==> src/rtl/mmio_uart_tx.sv <==
// mmio_uart_tx: memory-mapped 8N1 UART transmitter with a small byte FIFO (DATA at BASE, STATUS at BASE+4).
// Define UART_TX_PARITY_EN to insert an even-parity bit between the data bits and the stop bit.
module mmio_uart_tx #(
  parameter logic [31:0] BASE         = 32'hFFFF_0000,
  parameter int          CLKS_PER_BIT = 16,
  parameter int          DEPTH        = 8
) (
  input  logic        clk,
  input  logic        reset,
  input  logic        memwrite,
  input  logic [31:0] dataadr,
  input  logic [31:0] writedata,
  output logic        hit,
  output logic [31:0] readdata,
  output logic        tx,
  output logic        busy
);
  localparam int AW = $clog2(DEPTH);
  localparam int CW = $clog2(CLKS_PER_BIT);
  localparam logic [CW-1:0] BIT_LAST   = CW'(CLKS_PER_BIT - 1);
  localparam logic [31:0]   STATUS_ADR = BASE + 32'd4;

  typedef enum logic [2:0] {S_IDLE, S_START, S_DATA, S_PARITY, S_STOP} state_t;

`ifdef UART_TX_PARITY_EN
  localparam state_t AFTER_DATA = S_PARITY;
  localparam logic   PAR_EN     = 1'b1;
`else
  localparam state_t AFTER_DATA = S_STOP;
  localparam logic   PAR_EN     = 1'b0;
`endif

  function automatic logic even_parity(input logic [7:0] b);
    even_parity = ^b;
  endfunction

  state_t        state_r, state_s;
  logic [CW-1:0] cnt_r;
  logic [2:0]    idx_r, idx_s;
  logic [7:0]    shift_r, shift_s;
  logic          par_r, par_s;
  logic          tx_r, tx_s;
  logic [AW:0]   wr_ptr_r, rd_ptr_r, count_s;
  logic [7:0]    mem_r [DEPTH];
  logic          ovf_r;
  logic          data_hit_s, status_hit_s, full_s, empty_s, tick_s;
  logic          push_s, drop_s, ovf_clr_s, pop_s, load_s;
  logic [7:0]    pop_data_s;
  logic [31:0]   status_s;

  assign hit          = (dataadr[31:3] == BASE[31:3]);
  assign data_hit_s   = (dataadr[31:2] == BASE[31:2]);
  assign status_hit_s = (dataadr[31:2] == STATUS_ADR[31:2]);
  assign count_s      = wr_ptr_r - rd_ptr_r;
  assign full_s       = (count_s == (AW+1)'(DEPTH));
  assign empty_s      = (count_s == {(AW+1){1'b0}});
  assign tick_s       = (cnt_r == {CW{1'b0}});
  // Full is judged on the pre-edge count, so a same-cycle pop never rescues a push.
  assign push_s       = memwrite & data_hit_s & ~full_s;
  assign drop_s       = memwrite & data_hit_s & full_s;
  assign ovf_clr_s    = memwrite & status_hit_s & writedata[3];
  assign pop_data_s   = mem_r[rd_ptr_r[AW-1:0]];
  assign tx           = tx_r;
  assign busy         = (state_r != S_IDLE) | ~empty_s;
  assign readdata     = status_hit_s ? status_s : 32'd0;

  // Frame sequencing: next state, shift/parity capture, FIFO pop and next tx level.
  always_comb begin
    state_s = state_r;
    idx_s   = idx_r;
    shift_s = shift_r;
    par_s   = par_r;
    pop_s   = 1'b0;
    load_s  = 1'b0;
    case (state_r)
      S_IDLE: begin
        if (!empty_s) begin
          pop_s   = 1'b1;
          load_s  = 1'b1;
          shift_s = pop_data_s;
          par_s   = even_parity(pop_data_s);
          state_s = S_START;
        end else begin
          state_s = S_IDLE;
        end
      end
      S_START: begin
        if (tick_s) begin
          load_s  = 1'b1;
          idx_s   = 3'd0;
          state_s = S_DATA;
        end else begin
          state_s = S_START;
        end
      end
      S_DATA: begin
        if (tick_s) begin
          load_s  = 1'b1;
          shift_s = {1'b0, shift_r[7:1]};
          idx_s   = idx_r + 3'd1;
          if (idx_r == 3'd7) state_s = AFTER_DATA;
          else               state_s = S_DATA;
        end else begin
          state_s = S_DATA;
        end
      end
      S_PARITY: begin
        if (tick_s) begin
          load_s  = 1'b1;
          state_s = S_STOP;
        end else begin
          state_s = S_PARITY;
        end
      end
      S_STOP: begin
        if (tick_s) begin
          load_s = 1'b1;
          if (!empty_s) begin
            pop_s   = 1'b1;
            shift_s = pop_data_s;
            par_s   = even_parity(pop_data_s);
            state_s = S_START;
          end else begin
            state_s = S_IDLE;
          end
        end else begin
          state_s = S_STOP;
        end
      end
      default: state_s = S_IDLE;
    endcase
    case (state_s)
      S_START:  tx_s = 1'b0;
      S_DATA:   tx_s = shift_s[0];
      S_PARITY: tx_s = par_s;
      default:  tx_s = 1'b1;
    endcase
  end

  // FSM, bit timer and registered tx line.
  always_ff @(posedge clk or posedge reset) begin
    if (reset) begin
      state_r <= S_IDLE;
      cnt_r   <= {CW{1'b0}};
      idx_r   <= 3'd0;
      shift_r <= 8'd0;
      par_r   <= 1'b0;
      tx_r    <= 1'b1;
    end else begin
      state_r <= state_s;
      idx_r   <= idx_s;
      shift_r <= shift_s;
      par_r   <= par_s;
      tx_r    <= tx_s;
      if (load_s)       cnt_r <= BIT_LAST;
      else if (!tick_s) cnt_r <= cnt_r - CW'(1);
      else              cnt_r <= cnt_r;
    end
  end

  // FIFO storage; contents need no reset because the pointers define validity.
  always_ff @(posedge clk) begin
    if (push_s) mem_r[wr_ptr_r[AW-1:0]] <= writedata[7:0];
  end

  // FIFO pointers and sticky overflow flag.
  always_ff @(posedge clk or posedge reset) begin
    if (reset) begin
      wr_ptr_r <= {(AW+1){1'b0}};
      rd_ptr_r <= {(AW+1){1'b0}};
      ovf_r    <= 1'b0;
    end else begin
      if (push_s) wr_ptr_r <= wr_ptr_r + (AW+1)'(1);
      if (pop_s)  rd_ptr_r <= rd_ptr_r + (AW+1)'(1);
      if (drop_s)         ovf_r <= 1'b1;
      else if (ovf_clr_s) ovf_r <= 1'b0;
    end
  end

  // STATUS word assembly.
  always_comb begin
    status_s           = 32'd0;
    status_s[0]        = (state_r != S_IDLE);
    status_s[1]        = full_s;
    status_s[2]        = empty_s;
    status_s[3]        = ovf_r;
    status_s[4]        = PAR_EN;
    status_s[8 +: AW+1] = count_s;
  end
endmodule

==> config.mk <==
export PLATFORM = ihp-sg13g2
export DESIGN_NAME = mmio_uart_tx
export DESIGN_NICKNAME = d
export VERILOG_FILES = /design/src/rtl/mmio_uart_tx.sv
export SDC_FILE = /design/constraint.sdc
export NUM_CORES = 1
export LEC_CHECK = 0
export BUFFER_PORTS_ARGS = -buffer_cell sg13g2_buf_2
export CAP_MARGIN = 10
export CORE_UTILIZATION = 40
export CTS_CLUSTER_DIAMETER = 40
export DETAILED_ROUTE_END_ITERATION = 8
export HOLD_SLACK_MARGIN = 0.12
export MAX_ROUTING_LAYER = Metal4
export PLACE_DENSITY = 0.73
export SETUP_SLACK_MARGIN = 0.1
export SYNTH_ARGS = -nofsm -noshare
export SYNTH_HDL_FRONTEND = slang
export SYNTH_SLANG_ARGS = --single-unit
==> constraint.sdc <==
create_clock -name clk -period 3.7 [get_ports clk]
set_input_delay 0.74 -clock clk [delete_from_list [all_inputs] [get_ports clk]]
set_output_delay 0.74 -clock clk [all_outputs]
set_load 0.01 [all_outputs]
==> ihp-sg13g2_excerpts/config.mk <==
# Excerpt of ihp-sg13g2/config.mk
# A value set with ?= is a default, which the design's own settings replace.
export DONT_USE_CELLS += \
sg13g2_lgcp_1 \
sg13g2_sighold \
sg13g2_slgcp_1 \
sg13g2_dfrbp_2
export MIN_ROUTING_LAYER    ?= Metal2
export MAX_ROUTING_LAYER    ?= Metal5
==> ihp-sg13g2_excerpts/tech.lef <==
# Excerpt of ihp-sg13g2/lef/sg13g2_tech.lef
LAYER Metal1
  TYPE ROUTING ;
  DIRECTION HORIZONTAL ;
  PITCH 0.42 ;
  WIDTH 0.16 ;
END Metal1
LAYER Metal2
  TYPE ROUTING ;
  DIRECTION VERTICAL ;
  PITCH 0.48 ;
  WIDTH 0.20 ;
END Metal2
LAYER Metal3
  TYPE ROUTING ;
  DIRECTION HORIZONTAL ;
  PITCH 0.42 ;
  WIDTH 0.20 ;
END Metal3
LAYER Metal4
  TYPE ROUTING ;
  DIRECTION VERTICAL ;
  PITCH 0.48 ;
  WIDTH 0.20 ;
END Metal4
LAYER Metal5
  TYPE ROUTING ;
  DIRECTION HORIZONTAL ;
  PITCH 0.42 ;
  WIDTH 0.20 ;
END Metal5
# Excerpt of ihp-sg13g2/lef/sg13g2_stdcell.lef
SITE CoreSite
  CLASS CORE ;
  SIZE 0.48 BY 3.78 ;
END CoreSite
==> ihp-sg13g2_excerpts/setRC.tcl <==
# Excerpt of ihp-sg13g2/setRC.tcl
# kohm/um and pF/um, for estimates until the routed wires are extracted.
set_layer_rc -layer Metal2 -resistance 2.53519E-03 -capacitance 1.69121E-04
set_layer_rc -layer Metal3 -resistance 1.54329E-03 -capacitance 1.82832E-04
set_layer_rc -layer Metal4 -resistance 6.31424E-04 -capacitance 1.66454E-04
set_layer_rc -layer Metal5 -resistance 6.84051E-04 -capacitance 8.57431E-05
set_wire_rc -signal -resistance 2.07259E-03 -capacitance 1.73072E-04
set_wire_rc -clock -resistance 2.48603E-03 -capacitance 1.44812E-04
==> ihp-sg13g2_excerpts/cells.lib <==
/* An excerpt, not the whole library; the values are those that the flow read. Cells: for some kinds
   of gate, the type with the most instances after synthesis of the first run. Some cells of the
   worst setup path after layout of the first run are included. Some of that path's arcs have their
   delay table, in full. Further tables are examples, with their first few index points only. Other
   cells, attributes and tables are omitted. */
/* ihp-sg13g2/lib/sg13g2_stdcell_typ_1p20V_25C.lib */
library (sg13g2_stdcell_typ_1p20V_25C) {
  delay_model : table_lookup;
  capacitive_load_unit (1,pf);
  leakage_power_unit : "1pW";
  time_unit : "1ns";
  voltage_unit : "1V";
  nom_temperature : 25;
  nom_voltage : 1.2;
  operating_conditions (sg13g2_stdcell_typ_1p20V_25C) {
    process : 1;
    temperature : 25;
    voltage : 1.2;
  }
  lu_table_template (TIMING_DELAY_7x7ds1) {
    variable_1 : input_net_transition;
    variable_2 : total_output_net_capacitance;
  }
  power_lut_template (passive_POWER_7x1ds1) {
    variable_1 : input_transition_time;
  }
  cell (sg13g2_and2_1) {
    area : 9.072;
    pin (X) {
      direction : "output";
      function : "(A*B)";
      max_capacitance : 0.3;
      timing () {
        related_pin : "A";
        timing_sense : positive_unate;
        timing_type : combinational;
        cell_rise (TIMING_DELAY_7x7ds1) {
          index_1 ("0.0186, 0.0966, 0.174, 0.3294, 0.6408, 1.263, 2.5074");
          index_2 ("0.001, 0.0234, 0.039, 0.0648, 0.108, 0.18, 0.3");
          values ( \
            "0.0662975, 0.135082, 0.178785, 0.250414, 0.370133, 0.569514, 0.901405", \
            "0.0984872, 0.168245, 0.211872, 0.283658, 0.403311, 0.603293, 0.934841", \
            "0.119611, 0.190195, 0.234048, 0.305842, 0.425474, 0.624939, 0.957404", \
            "0.149466, 0.222967, 0.266575, 0.337999, 0.457728, 0.657588, 0.989787", \
            "0.189275, 0.270038, 0.31354, 0.384691, 0.503639, 0.703789, 1.03538", \
            "0.24278, 0.336912, 0.380839, 0.4522, 0.570777, 0.769751, 1.10164", \
            "0.314294, 0.430414, 0.478318, 0.550556, 0.670703, 0.870141, 1.2022" \
          );
        }
      }
    }
    pin (A) {
      direction : "input";
      capacitance : 0.00254256;
    }
    pin (B) {
      direction : "input";
      capacitance : 0.00253612;
    }
  }
  cell (sg13g2_buf_1) {
    area : 7.2576;
    cell_leakage_power : 110.317;
    pin (X) {
      direction : "output";
      function : "A";
      max_capacitance : 0.3;
      timing () {
        related_pin : "A";
        timing_sense : positive_unate;
        timing_type : combinational;
        cell_rise (TIMING_DELAY_7x7ds1) {
          index_1 ("0.0186, 0.0966, 0.174, 0.3294, 0.6408, 1.263, 2.5074");
          index_2 ("0.001, 0.0234, 0.039, 0.0648, 0.108, 0.18, 0.3");
          values ( \
            "0.0497009, 0.115315, 0.158891, 0.230819, 0.350969, 0.551218, 0.884669", \
            "0.0829743, 0.149228, 0.192875, 0.26469, 0.385024, 0.585176, 0.91895", \
            "0.103788, 0.170779, 0.214343, 0.286279, 0.406452, 0.606907, 0.940268", \
            "0.132908, 0.202704, 0.246186, 0.317797, 0.437829, 0.63809, 0.971759", \
            "0.172056, 0.249008, 0.292117, 0.363637, 0.483223, 0.683356, 1.01661", \
            "0.224761, 0.315172, 0.358203, 0.429152, 0.5489, 0.747993, 1.08054", \
            "0.295565, 0.406667, 0.45348, 0.525325, 0.64542, 0.845755, 1.1786" \
          );
        }
      }
    }
    pin (A) {
      direction : "input";
      capacitance : 0.00226339;
    }
  }
  cell (sg13g2_dfrbpq_1) {
    area : 48.9888;
    cell_leakage_power : 510.516;
    pin (Q) {
      direction : "output";
      function : "IQ";
      max_capacitance : 0.3;
    }
    pin (CLK) {
      direction : "input";
      capacitance : 0.00276968;
      internal_power () {
        rise_power (passive_POWER_7x1ds1) {
          index_1 ("0.0186, 0.0966");
          values ( \
            "0.0110468, 0.0106605" \
          );
        }
      }
    }
    pin (D) {
      direction : "input";
      capacitance : 0.00141962;
    }
    pin (RESET_B) {
      direction : "input";
      capacitance : 0.00508666;
    }
    ff (IQ,IQN) {
      clear : "RESET_B'";
      clocked_on : "CLK";
      next_state : "D";
    }
  }
  cell (sg13g2_mux2_1) {
    area : 18.144;
    cell_leakage_power : 246.339;
    pin (X) {
      direction : "output";
      function : "(!S*A0)+(S*A1)";
      max_capacitance : 0.3;
    }
    pin (A0) {
      direction : "input";
      capacitance : 0.00278055;
    }
    pin (A1) {
      direction : "input";
      capacitance : 0.00288461;
    }
    pin (S) {
      direction : "input";
      capacitance : 0.00505031;
    }
  }
  cell (sg13g2_nand2_1) {
    area : 7.2576;
    pin (Y) {
      direction : "output";
      function : "!(A*B)";
      max_capacitance : 0.3;
      timing () {
        related_pin : "A";
        timing_sense : negative_unate;
        timing_type : combinational;
        cell_fall (TIMING_DELAY_7x7ds1) {
          index_1 ("0.0186, 0.0966, 0.174, 0.3294, 0.6408, 1.263, 2.5074");
          index_2 ("0.001, 0.0234, 0.039, 0.0648, 0.108, 0.18, 0.3");
          values ( \
            "0.0301493, 0.124142, 0.187883, 0.29313, 0.469409, 0.762919, 1.25192", \
            "0.0529312, 0.165599, 0.230177, 0.335584, 0.511926, 0.805905, 1.2946", \
            "0.0657727, 0.201198, 0.27019, 0.377409, 0.55381, 0.84744, 1.33675", \
            "0.083334, 0.257155, 0.338092, 0.455491, 0.636576, 0.930417, 1.41947", \
            "0.108238, 0.339725, 0.442995, 0.58445, 0.789091, 1.09727, 1.58804", \
            "0.142924, 0.458353, 0.594399, 0.778627, 1.03151, 1.38982, 1.91688", \
            "0.191579, 0.617376, 0.80621, 1.05328, 1.38733, 1.84044, 2.47157" \
          );
        }
      }
    }
    pin (A) {
      direction : "input";
      capacitance : 0.00288593;
    }
    pin (B) {
      direction : "input";
      capacitance : 0.00297812;
    }
  }
  cell (sg13g2_o21ai_1) {
    area : 9.072;
    cell_leakage_power : 126.64;
    pin (Y) {
      direction : "output";
      function : "!((A1+A2)*B1)";
      max_capacitance : 0.3;
    }
    pin (A1) {
      direction : "input";
      capacitance : 0.00337155;
    }
    pin (A2) {
      direction : "input";
      capacitance : 0.0033406;
    }
    pin (B1) {
      direction : "input";
      capacitance : 0.00320963;
    }
  }
}
; Use of the excerpt's cells after synthesis of the first run
[synth_cells_by_type]
columns = cell_type, count, area_um2
row1 = dfrbpq_1, 93, 4556.0
row2 = mux2_1, 73, 1324.5
row3 = buf_1, 39, 283.0
row4 = o21ai_1, 25, 226.8
row5 = nand2_1, 13, 94.3
row6 = and2_1, 5, 45.4
row7 = other types (29), 178, 2369.4
row8 = all cells, 426, 8899.4

; Slew, load and delay along the final worst setup path of the first run
; Loads are pin plus wire capacitance. Wire resistance can move a delay away from a plain table lookup.
[layout_path_start]
kind = reg-to-output
launch_clk_at_ns = 0.2864
[layout_path_arcs]
columns = cell_type, pins, edges, wire_delay_in_ns, in_slew_ns, load_pF, cell_delay_ns, t_out_ns
row1 = dfrbpq_1, CLK -> Q, rise -> rise, 0.0000, 0.0271, 0.0745, 0.3666, 0.6530
row2 = buf_1, A -> X, rise -> rise, 0.0009, 0.3048, 0.0774, 0.3469, 1.0008
row3 = xor2_1, A -> X, rise -> fall, 0.0001, 0.3184, 0.0156, 0.2090, 1.2099
row4 = nor3_1, B -> Y, fall -> rise, 0.0002, 0.1430, 0.0208, 0.2907, 1.5008
row5 = and2_1, A -> X, rise -> rise, 0.0002, 0.2917, 0.0204, 0.2050, 1.7060
row6 = nand2_1, A -> Y, rise -> fall, 0.0001, 0.0967, 0.0040, 0.0678, 1.7738
row7 = buf_2, A -> X, fall -> fall, 0.0000, 0.0478, 0.0123, 0.0898, 1.8637
[layout_path_end]
arrival_ns = 1.8638
required_time_ns = 2.9600
path_slack_ns = 1.0962

==> results.json, run 1 <==
{
  "fp-row-count": 39,
  "tightestPinTransition_ps": 669,
  "antenna_found_initial": 0,
  "die_w_um": 184,
  "via_per_inst": 6.00,
  "violations": "max-fanout violations",
  "drt_iter0_drc": 260,
  "wl_per_cell_um": 28.4,
  "fin_crit_sh": 0.704,
  "die_y_um": 184,
  "start_util": 0.406,
  "ios": 102,
  "min_path_type": "reg -> reg",
  "diodes": 0,
  "end_kind": "primary output",
  "clockBufferDepth": 2,
  "gp_congestion": 0.575,
  "vias": 3274,
  "crit_path_max_fanout": 8,
  "ys_seq_area_frac": 0.512,
  "dpl.hpwl_mm": 11.5,
  "tns_ps": 0,
  "clk_latency_ps": 290,
  "n_fill_cell": 1234,
  "drv_fanout": 1,
  "finalClockSkew_ps": 9.39,
  "drt-total-wl_mm": 15.5,
  "crit_required_ps": 2960,
  "startpoint_type": "flip-flop",
  "port_buffers": 51,
  "peakVddDrop_mv": 3.36,
  "p_leak_nw": 788,
  "netlist.area_leader.share": 0.512,
  "clock-root-buffer": "buf_8",
  "ys_ff_latch": 93,
  "yosys.area.top_type": "dfrbpq_1",
  "rsz0062_at_grt": "false",
  "htreeDepth": 4,
  "nNetsFinal": 612,
  "drc": 0,
  "yosys-top-cells-count": "dfrbpq_1, mux2_1, buf_1",
  "synth_area_sq_mm": 0.00890,
  "area_growth_pct": 15.9,
  "final_util": 0.470,
  "grt_pass1_wl_mm": 24.6,
  "grt_pass1_vias": 3534,
  "cts_resized": 0,
  "core_sq_mm": 0.0219,
  "worstSetupPathType": "reg -> out",
  "n_tap_cell": 0,
  "max_freq_mhz": 384,
  "numCtsBuffers": 17,
  "cts_tree": "built",
  "overflow": 0,
  "final-max-slew-violation-count": 0,
  "synth.area.top_cells": "dfrbpq_1, mux2_1, mux4_1",
  "regArea_sq_mm": 0.00456,
  "layout-drive-gt1-share": 0.137,
  "fin_crit_ps": 2600,
  "maxSlewHeadroom": 0.733,
  "power.density_mw_per_mm2": 248,
  "hold_buffers": 0,
  "ys.flop_type": "dfrbpq_1",
  "multi_input_area_sq_mm": 0.00366,
  "ys_types": 35,
  "status": "complete, but fails checks",
  "dieArea_sq_mm": 0.0339,
  "hold_viol_final": 0,
  "ant_nets": 0,
  "synthMostInstantiatedCell": "dfrbpq_1",
  "critPathArrivalTime_ps": 1860,
  "dr.pass1.iters": 4,
  "drv_cap": 0,
  "syn-mean-instance-area_sq_um": 20.9,
  "cts_setup_buffers": 0,
  "setup_viol": 0,
  "clkSinkCount": 93,
  "clkSlewWorstSetupHoldPaths_ps": 30,
  "yosysWarningCount": 1,
  "grt.total_usage": 0.0878,
  "grt_max_degree": 17,
  "syn_inst": 426
}
cell usage in the layout (no fill, tap or decap):
| master | instances |
|---|---|
| a22oi_1 | 6 |
| buf_1 | 21 |
| a21oi_2 | 2 |
| or4_1 | 4 |
| xor2_1 | 8 |
| o21ai_1 | 25 |
| a21oi_1 | 15 |
| buf_16 | 16 |
| nand4_1 | 6 |
| tiehi | 64 |
| xnor2_1 | 16 |
| dfrbpq_1 | 93 |
| nor3_1 | 5 |
| and4_1 | 1 |
| inv_1 | 19 |
| nand2_1 | 13 |
| nor4_2 | 1 |
| and2_2 | 1 |
| nand2_2 | 2 |
| nor4_1 | 6 |
| and2_1 | 5 |
| buf_2 | 51 |
| or2_1 | 1 |
| tielo | 24 |
| nand2b_2 | 1 |
| nor2_1 | 18 |
| a21o_1 | 5 |
| mux4_1 | 16 |
| nand3b_1 | 1 |
| nand3_1 | 12 |
| and3_1 | 2 |
| nor2b_1 | 6 |
| nand2b_1 | 6 |
| mux2_1 | 73 |
| buf_8 | 1 |
power by group:
group	internal [W]	switching, W
sequential	0.00138	0.00000715
clock	0.000649	0.000291
combinational	0.000101	0.000132
total	0.00213	0.000430
stage by stage:
stage | area, sq um | power, W | hold WS [ps] | setup slack [ps] | instances
finish | 10300 | 0.00256 | 291 | 1100 | 546
CTS | 10300 | 0.00257 | 292 | 1070 | 546
global placement | 9550 | 0.00162 | 281 | 1150 | 526
detailed placement | 9550 | 0.00163 | 283 | 1110 | 526
global route | 10300 | 0.00264 | 299 | 931 | 546
floorplan | 9520 | 0.00159 | 268 | 1410 | 512
final cells by class:
| class | count | area share |
|---|---|---|
| flip-flops and latches | 93 | 0.442 |
| clock buffers | 17 | 0.0726 |
| inverters | 16 | 0.00844 |
| repair buffers | 72 | 0.0596 |
| tie cells | 88 | 0.0619 |
| multi-input cells | 257 | 0.354 |
| clock inverters | 3 | 0.00158 |
critical path: stages (launching register included):
cell and delay (ps):
dfrbpq_1 370, buf_1 350, xor2_1 210, nor3_1 290, and2_1 210, nand2_1 70
buf_2 90
path summary, 6_finish.rpt:
check | cells after the start | startpoint | slack, ps | end
max | 6 | rd_ptr_r[0] | 1100 | busy
min | 1 | rd_ptr_r[3] | 290 | rd_ptr_r[3]
max reg2reg | 7 | rd_ptr_r[0] | 1370 | mem_r[1][6]
min reg2reg | 1 | rd_ptr_r[3] | 290 | rd_ptr_r[3]
max in group asynchronous | 4 | reset | 2480 | shift_r[6]
min in group asynchronous | 2 | reset | 680 | cnt_r[0]
sequential cells by signal (all words and copies together), names as in the netlist:
name      cells
wr_ptr_r      4
shift_r       8
tx            1
mem_r        64
cnt_r         4
ovf_r         1
rd_ptr_r      4
idx_r         3
par_r         1
state_r       3
layer usage:
metal,vias up,wire length [um],part of all wire,global-route usage
Metal5,-,0,0,-
Metal4,0,247,0.016,0.000265
Metal3,56,6570,0.42,0.0953
Metal2,1509,8700,0.56,0.166
Metal1,1709,-,-,-
logic make-up after synthesis:
logic type / Yosys count / synth area share
xor gates and xnor gates: 24 / 0.0391
buffers and inverters: 74 / 0.0756
other: 2 / 0.00163
DFF: 93 / 0.512
and+or+nand+nor: 91 / 0.0958
AOI/OAI and AO/OA: 53 / 0.0585
muxes: 89 / 0.217
Power figures use the tool's default switching activity.
==> run 2: changes to the inputs <==
==> constraint.sdc (replaced) <==
create_clock -name clk -period 2.45 [get_ports clk]
set_input_delay 0.49 -clock clk [delete_from_list [all_inputs] [get_ports clk]]
set_output_delay 0.49 -clock clk [all_outputs]
set_load 0.01 [all_outputs]
==> run 2 against run 1 <==
  * Critical endpoint is now readdata[2]
  * The flow still finishes with violations (max-fanout violations)
  * Worst setup slack worse by 690 ps
  * Clock power is 52% higher
  * Die area stayed put
  * Register-to-register slack worse by 640 ps
  * Sequential power is 51% higher
  * Largest cell class unchanged
  * Core utilization is 0.13 points higher
  * Critical path type is now in -> out
  * Via count is 2.1% lower
  * Non-clock buffer count is 4 higher
==> results.json, run 2 (synthesized netlist as in run 1, its figures left out) <==
{
  "nNetsFinal": 616,
  "violations": "max-fanout violations",
  "dr.pass1.iters": 4,
  "power.density_mw_per_mm2": 374,
  "numCtsBuffers": 17,
  "core_sq_mm": 0.0219,
  "peakVddDrop_mv": 4.45,
  "final_cells": 550,
  "largest_reg_flops": 64,
  "r2r-end": "par_r",
  "drc": 0,
  "crit_path_max_fanout": 7,
  "design_area_sq_mm": 0.0103,
  "grt.total_usage": 0.0849,
  "ant_nets": 0,
  "area_growth_pct": 16.3,
  "tightestPinTransition_ps": 399,
  "grt_pass1_vias": 3459,
  "cp_slowest_cell": "and4_1",
  "ios": 102,
  "worst-r2r-setup-slack_ps": 730,
  "clockBufferDepth": 2,
  "max_freq_mhz": 490,
  "hold_viol_final": 0,
  "drv_cap": 0,
  "drt-metal2-wl_mm": 8.19,
  "placed_cells": 530,
  "fp-row-count": 39,
  "end_kind": "primary output",
  "r2r.worst_path.cells": 8,
  "fin_crit_sh": 0.833,
  "crit_buf_inv": 2,
  "overflow": 0,
  "place_area_sq_mm": 0.00958,
  "maxSlewHeadroom": 0.841,
  "final-max-slew-violation-count": 0,
  "cp.depth": 7,
  "critPathArrivalTime_ps": 1550,
  "final_util": 0.472,
  "crit_chain": "buf_2, or4_1, nor4_2, and4_1, nand2_1, nor2_1, buf_2",
  "clkSinkCount": 93,
  "critical-path-top-delay-family": "simple AND/OR/NAND/NOR gates",
  "drt_iter0_drc": 145,
  "final_common_cell": "dfrbpq_1",
  "gp_congestion": 0.576,
  "cts_setup_buffers": 0,
  "startpoint_type": "input port",
  "crit_required_ps": 1960,
  "htreeDepth": 4,
  "drt-total-wl_mm": 14.7,
  "diodes": 0,
  "cp-endpoint": "readdata[2]",
  "clock-root-buffer": "buf_8",
  "metal4_length_um": 225,
  "grt_pass1_wl_mm": 23.5,
  "rsz0062_at_grt": "false",
  "min_path_type": "reg -> reg",
  "tns_ps": 0,
  "dieArea_sq_mm": 0.0339,
  "dpl.hpwl_mm": 11.3,
  "route.metal3.wl_mm": 6.34,
  "cts_tree": "built",
  "via_per_inst": 5.83,
  "port_buffers": 51,
  "layout-drive-gt1-share": 0.136,
  "clk_latency_ps": 290,
  "fin_crit_ps": 2040,
  "start_util": 0.406,
  "crit_start": "dataadr[12]",
  "p_leak_nw": 784,
  "cpPeakStageDelay_ps": 250,
  "antenna_found_initial": 0,
  "worstSetupPathType": "in -> out",
  "clkSlewWorstSetupHoldPaths_ps": 30,
  "wl_per_cell_um": 26.8,
  "grt_max_degree": 17,
  "setup_viol": 0,
  "finalClockSkew_ps": 4.52,
  "cts_resized": 0,
  "reg2reg_from": "rd_ptr_r[2]",
  "status": "complete, but fails checks",
  "crit_top_cell": "buf_2",
  "die_w_um": 184,
  "hold_buffers": 0,
  "die_y_um": 184,
  "vias": 3204,
  "n_tap_cell": 0,
  "drv_fanout": 1,
  "mostFrequentLayoutCells": "dfrbpq_1, mux2_1, tiehi, buf_2"
}
## run 2: cell count changes in the layout (fill, tap and decap cells not counted), sizes merged
cell  before  now
buf       89   93
## run 2: routing by layer
layer	vias to the layer above	share of wire	track usage
Metal2	1443	0.55	0.154
Metal4	0	0.015	0.000265
Metal5	-	0	-
Metal1	1718	-	-
Metal3	43	0.43	0.0967
## run 2: worst reg2reg max path, delay by kind of cell (launching register included)
kind            cells  stage delay, ps
buf+inv             2             510
xor+xnor            3             350
compound gates      1              70
mux                 2             440
flops               1             230
## run 2: final cells by class
| type | instances | area (sq um) |
|---|---|---|
| flip-flops and latches | 93 | 4560 |
| inverters | 16 | 87.1 |
| tie cells | 88 | 639 |
| clock inverters | 3 | 16.3 |
| fillers | 1246 | 11600 |
| repair buffers | 76 | 644 |
| clock buffers | 17 | 749 |
| multi-input cells | 257 | 3660 |
## run 2: per-stage QoR
step	hold WS [ps]	total power, W	setup WS, ps
after detailed placement	284	0.00245	382
after global placement	282	0.00245	429
after CTS	291	0.00388	386
after floorplan	268	0.00239	663
final	286	0.00387	408
after global routing	297	0.00398	259
## run 2: where the power goes
part / internal, W / switching (W)
clock network: 0.000979 / 0.000446
registers: 0.00209 / 0.00000793
logic: 0.000152 / 0.000192
## run 2: how the worst min path moves through the flow
stage                            from  cells after the start          end  slack (ps)
after detailed placement  rd_ptr_r[3]                      1  rd_ptr_r[3]         280
after global placement    wr_ptr_r[3]                      1  wr_ptr_r[3]         280
after CTS                 rd_ptr_r[3]                      1  rd_ptr_r[3]         290
after floorplan           wr_ptr_r[3]                      1  wr_ptr_r[3]         270
after global routing      wr_ptr_r[3]                      1  wr_ptr_r[3]         300
final                     wr_ptr_r[3]                      1  wr_ptr_r[3]         290
==> run 3: changes to the inputs <==
==> constraint.sdc (replaced) <==
create_clock -name clk -period 2.1 [get_ports clk]
set_input_delay 0.42 -clock clk [delete_from_list [all_inputs] [get_ports clk]]
set_output_delay 0.42 -clock clk [all_outputs]
set_load 0.01 [all_outputs]
==> run 3 against run 2 <==
  * Routed wire length is 5.5% higher
  * Critical path depth is 1 lower
  * Worst setup slack worse by 190 ps
  * Highest routed layer unchanged
  * Flip-flop and latch count stayed put
  * Final area is 0.42% higher
  * The run still ends with max-fanout violations unresolved
  * Worst hold slack worse by 0.99 ps
  * Register-to-register slack worse by 340 ps
  * Sequential power is 17% higher
  * Largest power group unchanged
==> results.json, run 3 (synthesized netlist as in run 1, its figures left out) <==
{
  "area_growth_pct": 16.8,
  "final-max-slew-violation-count": 0,
  "crit_required_ps": 1680,
  "hold_slack_ps": 285,
  "ios": 102,
  "rsz0062_at_grt": "false",
  "clock-root-buffer": "buf_8",
  "overflow": 0,
  "vias": 3326,
  "final_common_cell": "dfrbpq_1",
  "fin_crit_ps": 1880,
  "crit_path_max_fanout": 6,
  "cpPeakStageDelay_ps": 230,
  "drv_cap": 0,
  "dpl.hpwl_mm": 11.6,
  "port_buffers": 51,
  "grt_pass1_vias": 3527,
  "p_leak_nw": 791,
  "min_path_type": "reg -> reg",
  "grt_max_degree": 17,
  "pre_cts_ws_ps": 160,
  "fin_crit_sh": 0.895,
  "worstSetupPathType": "reg -> out",
  "die_w_um": 184,
  "drv_fanout": 1,
  "worst_slack_ps": 220,
  "finalPower_w": 0.00453,
  "clockBufferDepth": 2,
  "die_y_um": 184,
  "design_area_sq_mm": 0.0104,
  "ant_nets": 0,
  "setup_viol": 0,
  "grt.total_usage": 0.0881,
  "critPathArrivalTime_ps": 1460,
  "numCtsBuffers": 17,
  "hold_buffers": 0,
  "end_kind": "primary output",
  "n_tap_cell": 0,
  "max_freq_mhz": 532,
  "mostFrequentLayoutCells": "dfrbpq_1, mux2_1, tiehi, buf_2, o21ai_1",
  "status": "complete, but fails checks",
  "gp_congestion": 0.583,
  "via_per_inst": 6.01,
  "drt_iter0_drc": 174,
  "startpoint_type": "flip-flop",
  "clk_latency_ps": 290,
  "drt-total-wl_mm": 15.6,
  "clkSlewWorstSetupHoldPaths_ps": 30,
  "dieArea_sq_mm": 0.0339,
  "cts_tree": "built",
  "power.density_mw_per_mm2": 436,
  "maxSlewHeadroom": 0.851,
  "finalClockSkew_ps": 5.51,
  "wl_per_cell_um": 28.1,
  "core_sq_mm": 0.0219,
  "crit_chain": "nand2b_2, o21ai_1, xor2_1, and2_1, nand2_1, buf_2",
  "antenna_found_initial": 0,
  "start_util": 0.406,
  "peakVddDrop_mv": 3.77,
  "layout-drive-gt1-share": 0.156,
  "drc": 0,
  "cp_slowest_cell": "o21ai_1",
  "nNetsFinal": 619,
  "diodes": 0,
  "place_area_sq_mm": 0.00961,
  "grt_pass1_wl_mm": 24.6,
  "clkSinkCount": 93,
  "hold_viol_final": 0,
  "violations": "max-fanout violations",
  "htreeDepth": 4,
  "largest_reg_flops": 64,
  "tightestPinTransition_ps": 375,
  "fp-row-count": 39,
  "tns_ps": 0,
  "dr.pass1.iters": 4
}
==> run 3: metal layers <==
metal	wire (um)	part of all wire	global-route usage	vias to the layer above
Metal4	311	0.020	0.00119	0
Metal2	8640	0.56	0.162	1544
Metal1	-	-	-	1723
Metal5	0	0	-	-
Metal3	6610	0.42	0.0986	59
==> run 3: critical path: cells and delay by family, from the launching register on <==
family                    cells  cell delay (ps)
AOI/OAI and AO/OA             1              230
xor gates and xnor gates      1              230
buffers and inverters         1               90
DFF                           1              220
and+or+nand+nor               3              400
==> run 3: final timing paths <==
| kind | start | end | slack, ps | cells past startpoint |
|---|---|---|---|---|
| min reg2reg | wr_ptr_r[3] | wr_ptr_r[3] | 290 | 1 |
| max in group asynchronous | reset | idx_r[2] | 1350 | 3 |
| min | wr_ptr_r[3] | wr_ptr_r[3] | 290 | 1 |
| min in group asynchronous | reset | cnt_r[0] | 440 | 2 |
| max | wr_ptr_r[0] | busy | 220 | 6 |
| max reg2reg | rd_ptr_r[2] | mem_r[4][2] | 390 | 6 |
==> run 3: where the power goes <==
| group | total, W | switching [W] | internal, W |
|---|---|---|---|
| Sequential | 0.00245 | 0.0000117 | 0.00244 |
| Clock | 0.00167 | 0.000526 | 0.00114 |
| Combinational | 0.000408 | 0.000229 | 0.000179 |
==> run 3: area by class of cell <==
type | count | area, sq um
multi-input cells | 257 | 3660
clock inverters | 3 | 16.3
repair buffers | 79 | 684
flip-flops and latches | 93 | 4560
inverters | 16 | 87.1
tie cells | 88 | 639
clock buffers | 17 | 749
fillers | 1204 | 11500
==> run 3: what timing repair did <==
| action | CTS | global route |
|---|---|---|
| setup buffers | 0 | 2 |
| resized for setup | 0 | 1 |
| setup endpoints to repair | 0 | 8 |
==> run 3: through the flow <==
stage,utilization,cells
3_3_place_gp,0.438,531
4_1_cts,0.473,551
6_report,0.474,553
5_1_grt,0.474,553
2_1_floorplan,-,512
3_5_place_dp,0.438,531
